## src/rtl/alu_req_arbiter.sv

```systemverilog
// Two-port round-robin arbiter sharing one 16-bit ALU.
// One grant per cycle into a single valid/ready response register.
module alu_req_arbiter #(
   parameter int DATA_W = 16
) (
   input  logic              clk,
   input  logic              rst_n,
   input  logic              r0_valid,
   output logic              r0_ready,
   input  logic [DATA_W-1:0] r0_a,
   input  logic [DATA_W-1:0] r0_b,
   input  logic [3:0]        r0_sel,
   input  logic              r1_valid,
   output logic              r1_ready,
   input  logic [DATA_W-1:0] r1_a,
   input  logic [DATA_W-1:0] r1_b,
   input  logic [3:0]        r1_sel,
   output logic              rsp_valid,
   input  logic              rsp_ready,
   output logic              rsp_id,
   output logic [DATA_W-1:0] rsp_result,
   output logic [3:0]        rsp_flags,
   output logic              rsp_err
);

   localparam int MSB = DATA_W - 1;

   typedef enum logic {
      EMPTY = 1'b0,
      FULL  = 1'b1
   } state_t;

   state_t state_q;
   state_t state_d;

   logic              last_q;
   logic              can_accept;
   logic              gnt0;
   logic              gnt1;
   logic              gnt;

   logic [DATA_W-1:0] op_a;
   logic [DATA_W-1:0] op_b;
   logic [3:0]        op_sel;

   logic [DATA_W:0]   sum;
   logic [DATA_W:0]   diff;
   logic [DATA_W-1:0] alu_res;
   logic              alu_c;
   logic              alu_v;
   logic              alu_err;
   logic [3:0]        alu_flags;

   // Readies stay low while reset is held even though the register is empty.
   assign can_accept = rst_n & (state_q == EMPTY | rsp_ready);

   assign r0_ready = can_accept & (last_q | ~r1_valid);
   assign r1_ready = can_accept & (~last_q | ~r0_valid);

   assign gnt0 = r0_valid & r0_ready;
   assign gnt1 = r1_valid & r1_ready;
   assign gnt  = gnt0 | gnt1;

   assign op_a   = gnt1 ? r1_a   : r0_a;
   assign op_b   = gnt1 ? r1_b   : r0_b;
   assign op_sel = gnt1 ? r1_sel : r0_sel;

   assign sum  = {1'b0, op_a} + {1'b0, op_b};
   assign diff = {1'b0, op_a} - {1'b0, op_b};

   always_comb begin
      alu_res = '0;
      alu_c   = 1'b0;
      alu_v   = 1'b0;
      alu_err = 1'b0;
      case (op_sel)
         4'd0: begin
            alu_res = sum[MSB:0];
            alu_c   = sum[DATA_W];
            alu_v   = (op_a[MSB] == op_b[MSB])
                    & (sum[MSB] != op_a[MSB]);
         end
         4'd1: begin
            alu_res = diff[MSB:0];
            alu_c   = diff[DATA_W];
            alu_v   = (op_a[MSB] != op_b[MSB])
                    & (diff[MSB] != op_a[MSB]);
         end
         4'd2:    alu_res = op_a & op_b;
         4'd3:    alu_res = op_a ^ op_b;
         4'd4:    alu_res = op_a | op_b;
         4'd5:    alu_res = ~op_a;
         default: alu_err = 1'b1;
      endcase
   end

   assign alu_flags = {alu_c, (alu_res == '0), alu_res[MSB], alu_v};

   always_comb begin
      state_d = state_q;
      unique case (state_q)
         EMPTY: if (gnt) state_d = FULL;
         FULL:  if (rsp_ready && !gnt) state_d = EMPTY;
         default: state_d = EMPTY;
      endcase
   end

   always_ff @(posedge clk or negedge rst_n) begin
      if (!rst_n) begin
         state_q <= EMPTY;
      end else begin
         state_q <= state_d;
      end
   end

   always_ff @(posedge clk or negedge rst_n) begin
      if (!rst_n) begin
         last_q     <= 1'b1;
         rsp_id     <= 1'b0;
         rsp_result <= '0;
         rsp_flags  <= '0;
         rsp_err    <= 1'b0;
      end else if (gnt) begin
         last_q     <= gnt1;
         rsp_id     <= gnt1;
         rsp_result <= alu_res;
         rsp_flags  <= alu_flags;
         rsp_err    <= alu_err;
      end
   end

   assign rsp_valid = (state_q == FULL);

endmodule

```

## config.mk

```make
export PLATFORM = asap7
export DESIGN_NAME = alu_req_arbiter
export DESIGN_NICKNAME = d
export VERILOG_FILES = /design/src/rtl/alu_req_arbiter.sv
export SDC_FILE = /design/constraint.sdc
export NUM_CORES = 1
export LEC_CHECK = 0
export BUFFER_PORTS_ARGS = -buffer_cell BUFx2_ASAP7_75t_R
export CAP_MARGIN = 0
export CORE_MARGIN = 2
export CORE_UTILIZATION = 41
export CORNER = TC
export CTS_CLUSTER_DIAMETER = 30
export DETAILED_ROUTE_END_ITERATION = 16
export GPL_TIMING_DRIVEN = 0
export HOLD_SLACK_MARGIN = 8.0
export SLEW_MARGIN = 40
export SYNTH_ARGS = -nofsm -noshare
export SYNTH_HDL_FRONTEND = slang
export SYNTH_SLANG_ARGS = --single-unit
```

## constraint.sdc

```tcl
# times in ps, capacitances in fF
create_clock -name clk -period 1680 [get_ports clk]
set_clock_uncertainty 15 [all_clocks]
set_input_delay 336 -clock clk [delete_from_list [all_inputs] [get_ports clk]]
set_output_delay 336 -clock clk [all_outputs]
set_load 2 [all_outputs]
```

==> results of run 1 <==
[kinds of logic after synthesis]
logic type,after synthesis,synth area share
AO/OA/AOI/OAI,226,0.358
XOR/XNOR,31,0.0648
adder cells (fa/ha/maj),19,0.0363
buffers and inverters,98,0.0732
flip-flops,23,0.114
other,1,0.000570
AND/OR/NAND/NOR,295,0.354
[metal layers]
layer	up-vias	wire, um
M7	-	0
M6	0	0
M5	0	96
M4	78	182
M3	427	1180
M2	3875	906
M1	2720	-
[cell type report]
type,instances,area (um2)
Buffer,31,2.64
Clock buffer,4,0.379
Fill cell,1047,95.4
Inverter,67,2.97
Multi-Input combinational cell,571,62.4
Sequential cell,23,8.72
Tap cell,100,2.92
Tie cell,23,1.01
Timing Repair Buffer,101,7.36
[report_power, final]
| group | total, mW | internal (mW) | switching [mW] |
|---|---|---|---|
| clock | 0.00860 | 0.00384 | 0.00476 |
| combinational | 0.0814 | 0.0375 | 0.0438 |
| sequential | 0.0204 | 0.0186 | 0.00179 |
[flip-flops by register name, indices dropped and copies added, names as in the netlist]
signal	cells
rsp_err	1
last_q	1
rsp_flags	4
rsp_result	15
rsp_id	1
rsp_valid	1
[worst reg2reg max path, delay by kind of cell (launching register included)]
kind                     cells  stage delay [ps]
AO/OA/AOI/OAI               10              326
AND/OR/NAND/NOR              5              170
buffers and inverters        3              147
adder cells (fa/ha/maj)      4              137
flip-flops                   1               80
XOR/XNOR                     1               50
[synth_stat cells (3+ instances only)]
cell type / number / area (um2)
DFFASRHQNx1: 23 / 8.72
OA211x2: 22 / 2.57
AND3x1: 20 / 1.75
NOR3x1: 4 / 0.642
AO221x1: 11 / 1.60
BUFx3: 5 / 0.437
AOI22x1: 10 / 1.46
AO32x1: 10 / 1.17
NOR2x1: 20 / 1.75
AND5x1: 4 / 0.467
BUFx2: 23 / 1.68
OAI21x1: 16 / 1.87
AOI21x1: 26 / 3.03
INVx2: 3 / 0.175
FAx1: 4 / 0.816
NAND2x1: 77 / 6.74
OAI22x1: 3 / 0.437
AO21x1: 46 / 4.02
AND2x2: 81 / 7.09
OR4x1: 11 / 1.12
NAND3x1: 4 / 0.642
AND4x1: 12 / 1.22
INVx1: 64 / 2.80
AO22x1: 8 / 1.05
OR5x1: 3 / 0.350
OA21x2: 41 / 4.18
AOI221x1: 9 / 1.84
XNOR2x2: 20 / 3.21
AOI211x1: 6 / 1.05
OR3x1: 41 / 3.59
MAJx2: 15 / 1.97
XOR2x2: 11 / 1.76
OA22x2: 7 / 1.02
OR2x2: 17 / 1.49
[metrics by stage]
step	hold slack (ps)	cells	instance area [um2]	total power [mW]
2_1_floorplan	41.0	715	77.7	0.0840
3_3_place_gp	43.7	916	88.0	0.101
3_5_place_dp	44.5	916	88.0	0.102
4_1_cts	43.6	920	88.4	0.110
5_1_grt	45.1	920	88.4	0.114
6_report	44.0	920	88.4	0.110
[worst max path at each step]
stage | start | depth (start not counted) | endpoint | slack [ps]
2_1_floorplan | rsp_ready | 24 | rsp_flags[2] | 590
3_3_place_gp | rst_n | 24 | rsp_flags[2] | 416
3_5_place_dp | rst_n | 24 | rsp_flags[2] | 412
4_1_cts | rst_n | 24 | rsp_flags[2] | 469
5_1_grt | rst_n | 24 | rsp_flags[2] | 445
6_report | rst_n | 24 | rsp_flags[2] | 464
[placed cells by master (no fill, tap or decap), types with 4 or more instances in the layout]
master / Yosys / layout
AOI22x1: 10 / 10
XOR2x2: 11 / 11
XNOR2x2: 20 / 20
OR3x1: 41 / 41
OR4x1: 11 / 11
AND4x1: 12 / 12
AO22x1: 8 / 8
OR2x2: 17 / 17
AND3x1: 20 / 20
INVx1: 64 / 64
AND2x2: 81 / 81
BUFx3: 5 / 5
OAI21x1: 16 / 16
OA21x2: 41 / 41
AOI21x1: 26 / 26
NAND2x1: 77 / 77
TIEHIx1: 1 / 23
AO32x1: 10 / 10
NOR2x1: 20 / 20
AO221x1: 11 / 11
AOI211x1: 6 / 6
DFFASRHQNx1: 23 / 23
FAx1: 4 / 4
AND5x1: 4 / 4
OA22x2: 7 / 7
AOI221x1: 9 / 9
NAND3x1: 4 / 4
NOR3x1: 4 / 4
BUFx2: 23 / 125
AO21x1: 46 / 46
OA211x2: 22 / 22
MAJx2: 15 / 15
==> flow_metrics.tcl, run 1 <==
set metrics [dict create \
    p_leak_nw 67.3 \
    synth_area_um2 76.7 \
    path_delay_family "compound AO/OA/AOI/OAI gates" \
    antenna_violating_nets_post_route 0 \
    htree_levels 1 \
    setup_ws_ps 464 \
    gr-usage-m4 0.0177 \
    period_needed_ps 1216 \
    reg2reg_setup_slack_ps 739 \
    finalMaxSlewViolations 0 \
    clock_path_buffers 2 \
    ctsHoldBuffers 0 \
    die_h_um 17.7 \
    drive_gt1_frac 0.445 \
    tightest_slew_ps 113 \
    overflow 0 \
    die-area_um2 313 \
    busiest_layer "M2" \
    rsz0062_at_grt "no" \
    yosysWarningCount 1 \
    cts_inserted_buffers 3 \
    setup_viol 0 \
    critPathMostFrequentCell "BUFx2" \
    cp.arrival_ps 1237 \
    post_synth.cell_area_avg_um2 0.111 \
    grt_pass1_wl_um 3520 \
    fin_crit_sh 0.724 \
    utilization 0.481 \
    cts_sinks 23 \
    die_w_um 17.7 \
    synthArstFlopShare 1.00 \
    finalHoldViolations 0 \
    hold_path_end "rsp_result[14]" \
    worstHoldStart "rsp_result[14]" \
    clk_latency_ps 53 \
    rr_worst_depth 23 \
    criticalPathCategory "in2reg" \
    drt_drc_violations_left 0 \
    dr.pass1.iters 4 \
    grt_max_degree 27 \
    clockRootBuffer "BUFx4" \
    power.density_nw_per_um2 1250 \
    clock.fmax_ghz 0.823 \
    slowest_stage "BUFx2" \
    diodes 0 \
    wl_per_cell_um 2.57 \
    clk_pin_slew_worst_paths_ps 24 \
    ioPinCount 102 \
    via_per_inst 7.72 \
    crit_path_cell_trace "BUFx2 > OAI21x1 > AO211x2 > BUFx2 > BUFx2 > BUFx2 > OR3x1 > NAND2x1 > FAx1 > OA211x2 > OA211x2 > AO22x1 > OA21x2 > AO21x1 > MAJx2 > MAJx2 > OA21x2 > FAx1 > XNOR2x2 > AOI221x1 > AND4x1 > AND4x1 > AND5x1 > AO32x2" \
    crit_buf_inv 4 \
    rr_endpoint "rsp_flags[2]" \
    grt_use_m2 0.187 \
    start_util 0.418 \
    critPathRequiredTime_ps 1702 \
    status "finished clean" \
    cts_tree "done" \
    grt_usage 0.0858 \
    cts_resized 0 \
    postCtsSetupRepairBufs 0 \
    synthCells 693 \
    wirelength_um 2360 \
    core_area_um2 184 \
    hold_path_class "reg2reg" \
    maxCapViolCount 0 \
    synth_top_flop_cell "DFFASRHQNx1" \
    synth-seq-area-share 0.114 \
    areaGrowthSynthToFinish_pct 15.1 \
    dpl.hpwl_um 1960 \
    vdd_drop_max_v 0.000338 \
    startpoint_type "input port" \
    slew-limit-headroom 0.646 \
    slowest_delay_ps 56 \
    gp_congestion 0.623 \
    route.vias.total 7100 \
    ys_types 46 \
    ys_seq_elements 23 \
    io_buffers 101 \
    worst-path-max-fanout 26 \
    first_iter_violations 164 \
    fp-row-count 50 \
    r2r-start "rsp_valid" \
    grt_pass1_vias 6632 \
    whs_path_depth 1 \
    setup_tns_ps 0 \
    endpoint_kind "flip-flop" \
    fin_nets 902 \
    m3_usage 0.183 \
    place_ws_ps 412 \
]
Power figures use the tool's default switching activity.
==> run 2, diff against run 1 <==
--- a/config.mk
+++ b/config.mk
@@ -5,6 +5,7 @@
 export SDC_FILE = /design/constraint.sdc
 export NUM_CORES = 1
 export LEC_CHECK = 0
+export ABC_AREA = 1
 export BUFFER_PORTS_ARGS = -buffer_cell BUFx2_ASAP7_75t_R
 export CAP_MARGIN = 0
 export CORE_MARGIN = 2
==> constraint.sdc (replaced) <==
# times in ps, capacitances in fF
create_clock -name clk -period 1180 [get_ports clk]
set_clock_uncertainty 15 [all_clocks]
set_input_delay 236 -clock clk [delete_from_list [all_inputs] [get_ports clk]]
set_output_delay 236 -clock clk [all_outputs]
set_load 2 [all_outputs]
==> run 2 against run 1 <==
Compared with the run above:
- register-to-register slack lost 300 ps
- combinational power grew 78%
- routed wire length decreased by 12%
- final area grew 7.8%
- critical endpoint unchanged
==> flow_metrics.tcl, run 2 <==
set metrics [dict create \
    dpl_cell_area_um2 94.7 \
    tightest_slew_ps 121 \
    slowest_delay_ps 58 \
    top_regs "rsp_result x15, rsp_flags x4" \
    timing.hold.ws_ps 43.6 \
    setup_tns_ps 0 \
    synth.top_cell.area_share 0.147 \
    rsz0062_at_grt "no" \
    mostFrequentLayoutCells "NAND2x1 (121), INVx1 (115), BUFx2 (110)" \
    finalMaxSlewViolations 0 \
    dr.pass1.iters 4 \
    clock_path_buffers 2 \
    grt_usage 0.0740 \
    antenna_violating_nets_post_route 0 \
    route.vias.total 6624 \
    die_w_um 18.3 \
    clk_pin_slew_worst_paths_ps 24 \
    fin_crit_sh 0.785 \
    core_area_um2 199 \
    drt_drc_violations_left 0 \
    overflow 0 \
    synth.most_common_cell "NAND2x1" \
    dp_cells 999 \
    startpoint_type "input port" \
    htree_levels 1 \
    synthArstFlopShare 1.00 \
    criticalPathCategory "in2reg" \
    first_iter_violations 94 \
    maxCapViolCount 0 \
    gp_congestion 0.601 \
    synth-seq-area-share 0.105 \
    via_per_inst 6.60 \
    power.density_nw_per_um2 1960 \
    clk_latency_ps 53 \
    total_power_mw 0.186 \
    ys_types 35 \
    fp-row-count 52 \
    drive_gt1_frac 0.254 \
    diodes 0 \
    vdd_drop_max_v 0.000564 \
    wl_per_cell_um 2.08 \
    synthTopCellsByCount "NAND2x1 (121), INVx1 (115), OAI21x1 (105)" \
    stdcell_count 1003 \
    grt_pass1_vias 6053 \
    synthCells 772 \
    finalHoldViolations 0 \
    slew-limit-headroom 0.621 \
    start_util 0.418 \
    design_area_um2 95.3 \
    synth_area_um2 83.4 \
    clock.fmax_ghz 1.08 \
    p_leak_nw 69.2 \
    grt_max_degree 26 \
    period_needed_ps 926 \
    fin_nets 981 \
    cts_sinks 23 \
    largest_reg_flops 15 \
    ioPinCount 102 \
    cts_tree "done" \
    status "finished clean" \
    critPathRequiredTime_ps 1202 \
    postCtsSetupRepairBufs 0 \
    ys_seq_elements 23 \
    setup_viol 0 \
    hold_path_class "reg2reg" \
    wirelength_um 2090 \
    cts_inserted_buffers 3 \
    die_h_um 18.3 \
    regMostFlops "rsp_result" \
    critPathMostFrequentCell "NAND2x1" \
    ctsHoldBuffers 0 \
    grt_pass1_wl_um 3230 \
    clockRootBuffer "BUFx4" \
    cts_resized 0 \
    areaGrowthSynthToFinish_pct 14.2 \
    synth_area_leader_cell "OAI21x1" \
    die-area_um2 333 \
    slowest_stage "FAx1" \
    worst-path-max-fanout 25 \
    dpl.hpwl_um 1830 \
    yosysWarningCount 1 \
    cp.arrival_ps 948 \
    post_synth.cell_area_avg_um2 0.108 \
    layout.cells.most_common "NAND2x1" \
    synth_top_flop_cell "DFFASRHQNx1" \
    io_buffers 101 \
    synth_area_leaders "OAI21x1 (15%), NAND2x1 (13%), DFFASRHQNx1 (10%)" \
    endpoint_kind "flip-flop" \
]
## run 2: cell count changes after synthesis, sizes merged, moves of 32 or more
cell	previous run	this run
INV	67	124
AND2	81	32
NAND2	77	130
NOR2	20	98
OA21	41	7
OAI21	16	105
OR3	41	9
AOI21	26	68
NAND3	4	49
## run 2: layout make-up
class / count / area (um2)
buffer: 27 / 3.25
clock buffer: 4 / 0.510
fill: 1169 / 104
inverter: 124 / 5.55
multi-input combinational: 597 / 65.8
sequential: 23 / 8.72
tap: 104 / 3.03
tie: 23 / 1.01
timing repair buffer: 101 / 7.36
## run 2: metrics by stage
stage                     setup slack, ps  utilization
after CTS                             251        0.478
after detailed placement              191        0.475
after floorplan                       342            -
after global placement                190        0.475
final                                 254        0.478
after global routing                  212        0.478
## run 2: report_power, final
part | internal, mW | switching [mW] | total [mW]
clock | 0.00817 | 0.00724 | 0.0154
combinational | 0.0529 | 0.0920 | 0.145
sequential | 0.0240 | 0.00175 | 0.0258
total | 0.0851 | 0.101 | 0.186
## run 2: worst max-delay path, delay by kind of cell
kind	cells	cell delay, ps
adders and majority gates	3	107
AOI/OAI and AO/OA	7	147
buffers and inverters	5	167
and+or+nand+nor	14	278
## run 2: worst paths after layout
check | cells after the start | endpoint | slack [ps] | startpoint
worst max-delay path | 29 | rsp_flags[2] | 254 | rst_n
max in group asynchronous | 1 | last_q | 919 | rst_n
worst min-delay path | 1 | rsp_result[1] | 44 | rsp_result[1]
worst max register to register | 28 | rsp_flags[2] | 434 | rsp_valid
min in group asynchronous | 1 | rsp_id | 179 | rst_n
worst min register to register | 1 | rsp_result[1] | 44 | rsp_result[1]
## run 2: layer usage
layer,vias to the layer above,routed length [um],track usage
M1,2715,-,-
M2,3548,941,0.188
M3,313,930,0.139
M4,48,152,0.0153
M5,0,64,0.0159
M6,0,0,0
M7,-,0,0
## run 2: logic make-up (layout without fill, tap and decap cells)
| logic type | count (synthesis) | after routing | synth area share |
|---|---|---|---|
| AOI/OAI and AO/OA | 233 | 233 | 0.318 |
| and+or+nand+nor | 332 | 332 | 0.408 |
| buffers and inverters | 151 | 256 | 0.106 |
| DFF | 23 | 23 | 0.105 |
| other | 1 | 23 | 0.000525 |
| adders and majority gates | 6 | 6 | 0.0129 |
| xor gates and xnor gates | 26 | 26 | 0.0500 |
==> run 3, diff against run 2 <==
--- a/config.mk
+++ b/config.mk
@@ -5,7 +5,7 @@
 export SDC_FILE = /design/constraint.sdc
 export NUM_CORES = 1
 export LEC_CHECK = 0
-export ABC_AREA = 1
+export ABC_AREA = 0
 export BUFFER_PORTS_ARGS = -buffer_cell BUFx2_ASAP7_75t_R
 export CAP_MARGIN = 0
 export CORE_MARGIN = 2
@@ -15,6 +15,7 @@
 export DETAILED_ROUTE_END_ITERATION = 16
 export GPL_TIMING_DRIVEN = 0
 export HOLD_SLACK_MARGIN = 8.0
+export PLACE_DENSITY = 0.65
 export SLEW_MARGIN = 40
 export SYNTH_ARGS = -nofsm -noshare
 export SYNTH_HDL_FRONTEND = slang
==> constraint.sdc (replaced) <==
# times in ps, capacitances in fF
create_clock -name clk -period 795 [get_ports clk]
set_clock_uncertainty 15 [all_clocks]
set_input_delay 159 -clock clk [delete_from_list [all_inputs] [get_ports clk]]
set_output_delay 159 -clock clk [all_outputs]
set_load 2 [all_outputs]
==> run 3 against run 2 <==
Compared with the run above:
- sequential share of layout area is 0.45 points higher
- combinational power is 22% higher
- sequential power is 67% higher
- final cell count decreased by 6.8%
- die area shrank 6.3%
- critical path type unchanged
- register-to-register slack worse by 420 ps
- hold slack better by 0.23 ps
- worst setup slack got worse by 270 ps
- critical endpoint unchanged
- final area fell by 4.7%
- critical path depth down 6
- global-route usage up 1.1 points
- highest routed layer unchanged
- the flow now finishes with violations (negative setup slack)
- core utilization rose by 1.7 points
==> flow_metrics.tcl, run 3 (same netlist as run 1, synthesis figures left out) <==
set metrics [dict create \
    wirelength_um 2340 \
    violations "negative setup slack" \
    stdcell_count 935 \
    dr.pass1.iters 4 \
    power.density_nw_per_um2 2630 \
    ioPinCount 102 \
    io_buffers 101 \
    hold_path_class "reg2reg" \
    dpl.hpwl_um 1880 \
    regMostFlops "rsp_result" \
    grt_use_m2 0.203 \
    gp_congestion 0.607 \
    tightest_slew_ps 104 \
    die_h_um 17.7 \
    clock_path_buffers 2 \
    fin_crit_sh 1.01 \
    finalMaxSlewViolations 0 \
    diodes 0 \
    vdd_drop_max_v 0.000775 \
    clockRootBuffer "BUFx4" \
    htree_levels 1 \
    dpl_cell_area_um2 88.4 \
    cts_sinks 23 \
    m3_usage 0.170 \
    status "finished, violations left" \
    cp.arrival_ps 828 \
    route.vias.total 7225 \
    fin_nets 917 \
    design_area_um2 90.8 \
    die-area_um2 313 \
    wl_per_cell_um 2.50 \
    top_regs "rsp_result x15, rsp_flags x4" \
    core_area_um2 184 \
    first_iter_violations 147 \
    antenna_violating_nets_post_route 0 \
    setup_ws_ps -11.7 \
    dp_cells 916 \
    start_util 0.418 \
    clock.fmax_ghz 1.24 \
    criticalPathCategory "in2reg" \
    die_w_um 17.7 \
    busiest_layer "M2" \
    gr-usage-m4 0.0193 \
    drive_gt1_frac 0.460 \
    clk_latency_ps 53 \
    rsz0062_at_grt "yes" \
    timing.hold.ws_ps 43.8 \
    via_per_inst 7.73 \
    overflow 0 \
    cts_tree "done" \
    whs_path_depth 1 \
    worst-path-max-fanout 6 \
    maxCapViolCount 0 \
    largest_reg_flops 15 \
    cts_inserted_buffers 3 \
    grt_usage 0.0852 \
    setup_viol 1 \
    utilization 0.494 \
    areaGrowthSynthToFinish_pct 18.3 \
    grt_pass1_wl_um 3480 \
    mostFrequentLayoutCells "BUFx2 (119), AND2x2 (81), NAND2x1 (77)" \
    slew-limit-headroom 0.676 \
    grt_pass1_vias 6363 \
    startpoint_type "input port" \
    endpoint_kind "flip-flop" \
    clk_pin_slew_worst_paths_ps 24 \
    p_leak_nw 71.6 \
    period_needed_ps 807 \
    layout.cells.most_common "BUFx2" \
    fp-row-count 50 \
    critPathRequiredTime_ps 816 \
    drt_drc_violations_left 0 \
    finalHoldViolations 0 \
    rr_worst_depth 22 \
    place_ws_ps -243 \
    grt_max_degree 20 \
]
==> run 3: cell types whose count changed in the layout (fill, tap and decap cells not counted), moves of 32 or more <==
cell     previous run  this run
NOR2x1             92        18
OAI21x1           105        16
AND2x2             32        81
OA21x2              7        41
NAND2x1           121        77
NAND3x1            48         4
INVx1             115        63
OR3x1               9        41
AOI21x1            68        26
==> run 3: area by class of cell <==
class | count | area [um2]
Multi-Input combinational cell | 571 | 62.5
Timing Repair Buffer | 119 | 9.45
Tap cell | 100 | 2.92
Fill cell | 1075 | 92.9
Clock buffer | 4 | 0.379
Inverter | 67 | 2.99
Buffer | 28 | 2.84
Tie cell | 23 | 1.01
Sequential cell | 23 | 8.72
==> run 3: report_power, final <==
part           switching, mW  total [mW]  internal (mW)
logic                 0.0933       0.177         0.0840
registers            0.00371      0.0431         0.0394
clock network         0.0101      0.0182        0.00811
total                  0.107       0.239          0.131
==> run 3: repair_timing <==
action                                  4_1_cts  5_1_grt
endpoints found under the setup margin        5        1
cloned                                        1        0
hold endpoints to repair                      0        0
hold buffers                                  0        0
setup buffers                                12        5
pin swaps                                    14       10
gates resized for setup                      20        3
==> run 3: layer usage <==
layer / share of wire / up-vias / routed length, um
M7: 0 / - / 0
M6: 0 / 0 / 0
M5: 0.030 / 0 / 70
M4: 0.098 / 56 / 228
M3: 0.47 / 479 / 1100
M2: 0.40 / 3940 / 934
M1: - / 2750 / -
==> run 3: through the flow <==
step	power [mW]	TNS, ps
6_report	0.239	-11.7
4_1_cts	0.237	-24.7
2_1_floorplan	0.178	-120
3_3_place_gp	0.215	-852
5_1_grt	0.247	-25.1
3_5_place_dp	0.215	-849
==> run 3: worst paths after layout <==
check                              start       endpoint  slack [ps]
setup / recovery               rsp_ready   rsp_flags[2]         -12
hold / removal             rsp_result[2]  rsp_result[2]          44
setup reg to reg               rsp_valid   rsp_flags[2]          15
hold reg to reg            rsp_result[2]  rsp_result[2]          44
max in group asynchronous          rst_n         last_q         645
min in group asynchronous          rst_n        rsp_err          89
==> run 3: critical path, stage by stage <==
cell and delay [ps]:
BUFx12f 13, OA21x2 24, OA211x2 48, BUFx12f 26
BUFx12f 20, OR3x1 28, NAND2x1 18, FAx1 23
OA211x2 38, OA211x2 36, AO22x2 28, OA21x2 30
AO21x1 26, MAJx2 28, MAJx2 28, OA21x2 26
FAx1 29, XNOR2x2 44, AOI221x1 19, AND4x1 35
AND4x1 31, AND5x1 36, AO32x2 28
